## config.mk

```make
export PLATFORM = ihp-sg13g2
export DESIGN_NAME = pc_sequencer_flat
export DESIGN_NICKNAME = d
export VERILOG_FILES = /design/src/rtl/pc_sequencer_pkg.sv /design/src/rtl/pc_sequencer_if.sv /design/src/rtl/pc_sequencer_ras.sv /design/src/rtl/pc_sequencer.sv /design/src/flat_wrapper.sv
export SDC_FILE = /design/constraint.sdc
export NUM_CORES = 1
export LEC_CHECK = 0
export ABC_AREA = 1
export ABC_CLOCK_PERIOD_IN_PS = 3750
export BUFFER_PORTS_ARGS = -buffer_cell sg13g2_buf_2
export CAP_MARGIN = 20
export CORE_MARGIN = 17
export CORE_UTILIZATION = 42
export CTS_BUF_LIST = sg13g2_buf_8
export DETAILED_ROUTE_END_ITERATION = 8
export GPL_ROUTABILITY_DRIVEN = 0
export PLACE_DENSITY = 0.72
export SLEW_MARGIN = 10
export SYNTH_ARGS = -nofsm -noshare
export SYNTH_HDL_FRONTEND = slang
export SYNTH_HIERARCHICAL = 1
export SYNTH_SLANG_ARGS = --single-unit
```

## constraint.sdc

```tcl
create_clock -name clk -period 3.75 [get_ports clk]
set_clock_uncertainty 0.05 [all_clocks]
set_input_delay 0.375 -clock clk [delete_from_list [all_inputs] [get_ports clk]]
set_output_delay 0.375 -clock clk [all_outputs]
set_load 0.05 [all_outputs]
```

## src/rtl/pc_sequencer_pkg.sv

```systemverilog
// Shared types and default vectors for the fetch-stage PC sequencer.
package pc_pkg;

  typedef enum logic [2:0] {
    SRC_SEQ,
    SRC_BRANCH,
    SRC_JUMP,
    SRC_CALL,
    SRC_RET,
    SRC_TRAP
  } pc_src_e;

  localparam logic [31:0] DEFAULT_RESET_VECTOR = 32'h0000_0000;
  localparam logic [31:0] DEFAULT_TRAP_VECTOR  = 32'h0000_0180;

endpackage

```

## src/rtl/pc_sequencer_if.sv

```systemverilog
// Request/response bundle between the fetch controller and the PC sequencer.
interface pc_sequencer_if #(
  parameter int WIDTH = 32
);

  logic             stall;
  logic             trap;
  logic             jump;
  logic             call;
  logic             ret;
  logic             branch_taken;
  logic [WIDTH-1:0] branch_offset;
  logic [WIDTH-1:0] jump_target;
  logic [WIDTH-1:0] pc;
  logic [WIDTH-1:0] pc_plus;
  logic             redirect;
  logic             ras_empty;
  logic             ras_full;
  logic             ras_underflow;

  modport master (
    output stall, trap, jump, call, ret, branch_taken, branch_offset, jump_target,
    input  pc, pc_plus, redirect, ras_empty, ras_full, ras_underflow
  );

  modport slave (
    input  stall, trap, jump, call, ret, branch_taken, branch_offset, jump_target,
    output pc, pc_plus, redirect, ras_empty, ras_full, ras_underflow
  );

endinterface

```

## src/rtl/pc_sequencer_ras.sv

```systemverilog
// Circular return-address stack; a push while full overwrites the oldest entry.
module pc_ras #(
  parameter int WIDTH = 32,
  parameter int DEPTH = 4
) (
  input  logic             clk,
  input  logic             rst,
  input  logic             push,
  input  logic             pop,
  input  logic [WIDTH-1:0] push_data,
  output logic [WIDTH-1:0] top,
  output logic             empty,
  output logic             full
);

  localparam int PW = $clog2(DEPTH);
  localparam logic [PW-1:0] WP_ONE  = PW'(1);
  localparam logic [PW:0]   CNT_ONE = (PW+1)'(1);
  localparam logic [PW:0]   CNT_MAX = (PW+1)'(DEPTH);

  logic [WIDTH-1:0] stack [DEPTH];
  logic [PW-1:0]    wp;
  logic [PW:0]      count;

  // Storage is not reset; count gates every read that matters.
  always_ff @(posedge clk) begin
    if (push && !rst) begin
      stack[wp] <= push_data;
    end
  end

  always_ff @(posedge clk) begin
    if (rst) begin
      wp    <= '0;
      count <= '0;
    end else if (push) begin
      wp <= wp + WP_ONE;
      if (count != CNT_MAX) begin
        count <= count + CNT_ONE;
      end
    end else if (pop) begin
      wp <= wp - WP_ONE;
      if (count != '0) begin
        count <= count - CNT_ONE;
      end
    end
  end

  assign top   = stack[wp - WP_ONE];
  assign empty = (count == '0);
  assign full  = (count == CNT_MAX);

endmodule

```

## src/rtl/pc_sequencer.sv

```systemverilog
// Fetch-stage PC register with prioritised next-PC selection and a return stack.
module pc_sequencer
  import pc_pkg::*;
#(
  parameter int               WIDTH        = 32,
  parameter int               INSN_BYTES   = 4,
  parameter logic [WIDTH-1:0] RESET_VECTOR = WIDTH'(DEFAULT_RESET_VECTOR),
  parameter logic [WIDTH-1:0] TRAP_VECTOR  = WIDTH'(DEFAULT_TRAP_VECTOR),
  parameter int               RAS_DEPTH    = 4
) (
  input logic           clk,
  input logic           rst,
  pc_sequencer_if.slave bus
);

  localparam int SHIFT = $clog2(INSN_BYTES);

  pc_src_e          src;
  logic             hold;
  logic [WIDTH-1:0] pc_q;
  logic [WIDTH-1:0] pc_plus;
  logic [WIDTH-1:0] pc_next;
  logic [WIDTH-1:0] ras_top;
  logic             ras_empty;
  logic             ras_full;
  logic             ras_push;
  logic             ras_pop;
  logic             redirect_q;
  logic             underflow_q;

  // Trap beats stall; a call dominates a simultaneous jump.
  always_comb begin
    src  = SRC_SEQ;
    hold = 1'b0;
    if (bus.trap) begin
      src = SRC_TRAP;
    end else if (bus.stall) begin
      hold = 1'b1;
    end else if (bus.call) begin
      src = SRC_CALL;
    end else if (bus.jump) begin
      src = SRC_JUMP;
    end else if (bus.ret) begin
      src = SRC_RET;
    end else if (bus.branch_taken) begin
      src = SRC_BRANCH;
    end
  end

  assign pc_plus  = pc_q + WIDTH'(INSN_BYTES);
  assign ras_push = (src == SRC_CALL);
  assign ras_pop  = (src == SRC_RET) && !ras_empty;

  always_comb begin
    pc_next = pc_plus;
    if (hold) begin
      pc_next = pc_q;
    end else begin
      case (src)
        SRC_TRAP:   pc_next = TRAP_VECTOR;
        SRC_CALL,
        SRC_JUMP:   pc_next = bus.jump_target;
        SRC_RET:    pc_next = ras_empty ? pc_plus : ras_top;
        SRC_BRANCH: pc_next = pc_plus + (bus.branch_offset << SHIFT);
        default:    pc_next = pc_plus;
      endcase
    end
  end

  always_ff @(posedge clk) begin
    if (rst) begin
      pc_q        <= RESET_VECTOR;
      redirect_q  <= 1'b0;
      underflow_q <= 1'b0;
    end else begin
      pc_q        <= pc_next;
      redirect_q  <= !hold && (src != SRC_SEQ) && !((src == SRC_RET) && ras_empty);
      underflow_q <= (src == SRC_RET) && ras_empty;
    end
  end

  pc_ras #(
    .WIDTH (WIDTH),
    .DEPTH (RAS_DEPTH)
  ) u_ras (
    .clk       (clk),
    .rst       (rst),
    .push      (ras_push),
    .pop       (ras_pop),
    .push_data (pc_plus),
    .top       (ras_top),
    .empty     (ras_empty),
    .full      (ras_full)
  );

  assign bus.pc            = pc_q;
  assign bus.pc_plus       = pc_plus;
  assign bus.redirect      = redirect_q;
  assign bus.ras_empty     = ras_empty;
  assign bus.ras_full      = ras_full;
  assign bus.ras_underflow = underflow_q;

endmodule

```

## src/flat_wrapper.sv

```systemverilog
// flat-port wrapper written by rule: the top's interface ports become plain ports
module pc_sequencer_flat import pc_pkg::*;
#(
  parameter int               WIDTH        = 32,
  parameter int               INSN_BYTES   = 4,
  parameter logic [WIDTH-1:0] RESET_VECTOR = WIDTH'(DEFAULT_RESET_VECTOR),
  parameter logic [WIDTH-1:0] TRAP_VECTOR  = WIDTH'(DEFAULT_TRAP_VECTOR),
  parameter int               RAS_DEPTH    = 4
)
  (clk, rst, bus_stall, bus_trap, bus_jump, bus_call, bus_ret, bus_branch_taken, bus_branch_offset, bus_jump_target, bus_pc, bus_pc_plus, bus_redirect, bus_ras_empty, bus_ras_full, bus_ras_underflow);
  pc_sequencer_if #(.WIDTH(WIDTH)) bus_i ();
  input logic clk;
  input logic rst;
  input wire logic [$bits(bus_i.stall)-1:0] bus_stall;
  input wire logic [$bits(bus_i.trap)-1:0] bus_trap;
  input wire logic [$bits(bus_i.jump)-1:0] bus_jump;
  input wire logic [$bits(bus_i.call)-1:0] bus_call;
  input wire logic [$bits(bus_i.ret)-1:0] bus_ret;
  input wire logic [$bits(bus_i.branch_taken)-1:0] bus_branch_taken;
  input wire logic [$bits(bus_i.branch_offset)-1:0] bus_branch_offset;
  input wire logic [$bits(bus_i.jump_target)-1:0] bus_jump_target;
  output wire logic [$bits(bus_i.pc)-1:0] bus_pc;
  output wire logic [$bits(bus_i.pc_plus)-1:0] bus_pc_plus;
  output wire logic [$bits(bus_i.redirect)-1:0] bus_redirect;
  output wire logic [$bits(bus_i.ras_empty)-1:0] bus_ras_empty;
  output wire logic [$bits(bus_i.ras_full)-1:0] bus_ras_full;
  output wire logic [$bits(bus_i.ras_underflow)-1:0] bus_ras_underflow;
  assign bus_i.stall = bus_stall;
  assign bus_i.trap = bus_trap;
  assign bus_i.jump = bus_jump;
  assign bus_i.call = bus_call;
  assign bus_i.ret = bus_ret;
  assign bus_i.branch_taken = bus_branch_taken;
  assign bus_i.branch_offset = bus_branch_offset;
  assign bus_i.jump_target = bus_jump_target;
  assign bus_pc = bus_i.pc;
  assign bus_pc_plus = bus_i.pc_plus;
  assign bus_redirect = bus_i.redirect;
  assign bus_ras_empty = bus_i.ras_empty;
  assign bus_ras_full = bus_i.ras_full;
  assign bus_ras_underflow = bus_i.ras_underflow;
  pc_sequencer #(.WIDTH(WIDTH), .INSN_BYTES(INSN_BYTES), .RESET_VECTOR(RESET_VECTOR), .TRAP_VECTOR(TRAP_VECTOR), .RAS_DEPTH(RAS_DEPTH)) u_core (.clk(clk), .rst(rst), .bus(bus_i));
endmodule
```

==> impl_metrics.csv <==
group,metric,value,unit
clocking,cts_tree,"built",
grt,antenna_found_initial,0,
drt,wl_metal3,18300,µm
drt,dr.pass1.iters,5,
grt,grt_pass1_vias,9130,
power,power.density,221,nW/µm²
clocking,cts_made_buffers,49,
logic_synthesis,syn_inst,1180,
grt,globalRouteOverflowTotal,0,
floorplanning,ios,140,
floorplanning,die_x,237,µm
place,dpl.hpwl,30800,µm
clocking,clk_pin_slew,0.03,ns
critical_path,r2r_setup_slack,0.23,ns
grt,grt_pass1_wl,59100,µm
timing,whs,0.215,ns
drt,wirelength,39500,µm
power,power.share.switching,20.8,%
drt,route.vias.total,9334,
clocking,htreeDepth,5,
drt,wl_metal2,19700,µm
timing,rsz0062_at_grt,"true",
place,placed_area,19700,µm²
job,cap_violations,0,
run_status,status,"complete, but fails checks",
cells_and_area,drive_gt1_share,14.8,%
drt,routedWlPerCell,24.4,µm
run_status,violations,"fanout limit",
cells_and_area,final_cell_mix,"nand2_1, tiehi, dfrbpq_1",
floorplanning,die_area,56000,µm²
timing,relSlewSlack,83.0,%
critical_path,crit_fanout,5,
power,switchingPower,0.978,mW
critical_path,max_stage_delay,0.20,ns
power,p_seq_share,55.8,%
timing,hold_viol,0,
clocking,cts_buffer_depth,3,
critical_path,cp.required,3.32,ns
floorplanning,die_h,237,µm
critical_path,endpoint_kind,"output pin",
logic_synthesis,yosys.cell_types.count,26,
cells_and_area,final_nets,1682,
drt,metal4_length,1390,µm
worst_hold_path,min_from,"rst",
critical_path,rr_endpoint,"u_core/bus.pc[31]$_SDFFE_PP0N_",
floorplanning,taps,0,
drt,via_per_inst,5.78,
cells_and_area,syn2layout_area_growth,23.2,%
timing,worst_slew_pin_slew,0.426,ns
logic_synthesis,synth_seq_area_share,47.4,%
clocking,clk_latency,0.31,ns
logic_synthesis,synth_seq_cells,167,
clocking,cts_sinks,167,
place,port-buffer-count,137,
power,power_frac_comb,12.1,%
worst_hold_path,whs_path_depth,2,
cells_and_area,final_common_cell,"nand2_1",
timing,finalCritPeriodShare,96.0,%
timing,setup_tns,0,ns
grt,grt_max_degree,17,
logic_synthesis,yosys_warnings,5,
drt,antenna_left,0,
timing,drv_slew,0,
logic_synthesis,synth_area,17200,µm²
grt,grt_usage,8.99,%
critical_path,path_class,"reg -> out",
timing,period_minus_slack,3.60,ns
floorplanning,rows,53,
clocking,root_buffer,"buf_8",
critical_path,crit_top_cell,"nor2_2",
power,leakage,1300,nW
timing,finalSetupViolCount,0,
floorplanning,start_util,42.6,%
critical_path,reg2reg_depth,37,
timing,fanout_violations,1,
cells_and_area,n_antenna_cell,0,
drt,drc,0,
worst_hold_path,hp-class,"in -> reg",
logic_synthesis,avgSynthCellArea,14.6,µm²
cells_and_area,stdcell_count,1615,
critical_path,cp_slowest_cell,"dfrbpq_2",
critical_path,crit_arrival,3.17,ns
timing,fmax,0.278,GHz
worst_hold_path,min_to,"u_core/bus.pc[1]$_SDFFE_PP0P_",
critical_path,startpoint_type,"register",
critical_path,reg2reg_from,"u_core/bus.pc[3]$_SDFFE_PP0N_",
power,power.internal,3.72,mW
cells_and_area,stdcell_area,21300,µm²
floorplanning,fp.coreArea,40500,µm²
power,peakVddDrop,0.00749,V
power,clkPwrFrac,32.0,%
drt,drt_iter0_drc,620,
place,placed_cells,1514,
## sequential cells by signal, summed over array words and instances (netlist names)
signal                    cells
u_core/bus.ras_underflow      1
u_core/u_ras/stack          128
u_core/bus.redirect           1
u_core/u_ras/count            3
u_core/bus.pc                32
u_core/u_ras/wp               2
## metrics by stage
step	total power, mW	util (%)	worst slack [ns]
6_report	4.70	52.5	0.151
5_1_grt	4.86	52.5	-0.0886
4_1_cts	4.70	51.6	0.0155
3_5_place_dp	3.19	48.6	0.127
3_3_place_gp	3.18	48.6	0.228
2_1_floorplan	3.01	-	0.0216
## worst max-delay path, delay by kind of cell (launching register included)
kind                      cells  cell delay (ns)
xor gates and xnor gates      1             0.18
and+or+nand+nor              22             2.10
buffers and inverters         7             0.38
DFF                           1             0.20
## worst max-delay path by stage
stage	start	end	slack (ns)	cells past startpoint
final	u_core/bus.pc[3]$_SDFFE_PP0N_	bus_pc_plus[30]	0.15	30
after global routing	u_core/bus.pc[3]$_SDFFE_PP0N_	u_core/bus.pc[31]$_SDFFE_PP0N_	-0.09	41
after CTS	u_core/bus.pc[3]$_SDFFE_PP0N_	bus_pc_plus[31]	0.02	31
after detailed placement	u_core/bus.pc[3]$_SDFFE_PP0N_	bus_pc_plus[30]	0.13	30
after global placement	u_core/bus.pc[3]$_SDFFE_PP0N_	bus_pc_plus[30]	0.23	30
after floorplan	u_core/bus.pc[2]$_SDFFE_PP0N_	u_core/bus.pc[31]$_SDFFE_PP0N_	0.02	39
## power groups by stage
stage	sequential, mW	clock, mW	combinational, mW
6_report	2.63	1.51	0.569
5_1_grt	2.63	1.60	0.624
4_1_cts	2.63	1.52	0.550
3_5_place_dp	2.65	0	0.544
3_3_place_gp	2.64	0	0.534
2_1_floorplan	2.68	0	0.337
## Yosys cell counts
cell	count	share of area (%)
a221oi_1	53	4.5
buf_1	33	1.4
nor3_1	2	0.11
tiehi	2	0.084
nand2_1	254	11
inv_2	8	0.34
nand2b_1	9	0.47
buf_8	3	0.41
dfrbpq_1	167	47
xor2_1	4	0.34
a22oi_1	69	4.3
a21o_1	24	1.8
xnor2_1	26	2.2
buf_4	29	2.4
a21oi_1	33	1.7
nand2_2	14	0.88
nor2_2	14	0.88
nand3b_1	19	1.4
or2_1	7	0.37
nor2b_2	1	0.074
nor2b_1	19	1.0
nor3_2	4	0.38
nand3_1	39	2.1
nor2_1	73	3.1
o21ai_1	145	7.6
inv_1	129	4.1
## routing by layer
metal | GRT usage, % | share of wire (%) | vias up
Metal5 | 0 | 0.046 | -
Metal4 | 0.225 | 3.5 | 4
Metal2 | 21.3 | 50 | 4287
Metal3 | 15.0 | 46 | 250
Metal1 | - | - | 4793
## what timing repair did
action                     in CTS  in global routing
setup buffers                   4                 41
setup endpoints to repair       3                 15
pin swaps                       4                 28
hold endpoints to repair        0                  0
gates resized for setup         2                 15
hold buffers                    0                  0
gates cloned                    0                  0
## kinds of logic (layout without fill, tap and decap cells)
kind of cell              Yosys count  count (layout)  synth area share (%)
DFF                               167             167                  47.4
AOI/OAI and AO/OA                 324             324                  19.9
and+or+nand+nor                   455             455                  21.4
other                               2             167                0.0842
xor gates and xnor gates           30              30                  2.52
buffers and inverters             202             472                  8.65
## final cells by class
type                    count  area [µm²]
fillers                  2350       19200
flip-flops and latches    167        8180
multi-input cells         809        7590
repair buffers            279        2310
tie cells                 167        1210
clock buffers              49        1160
inverters                 137         760
clock inverters             7        38.1
Power figures use the tool's default switching activity.
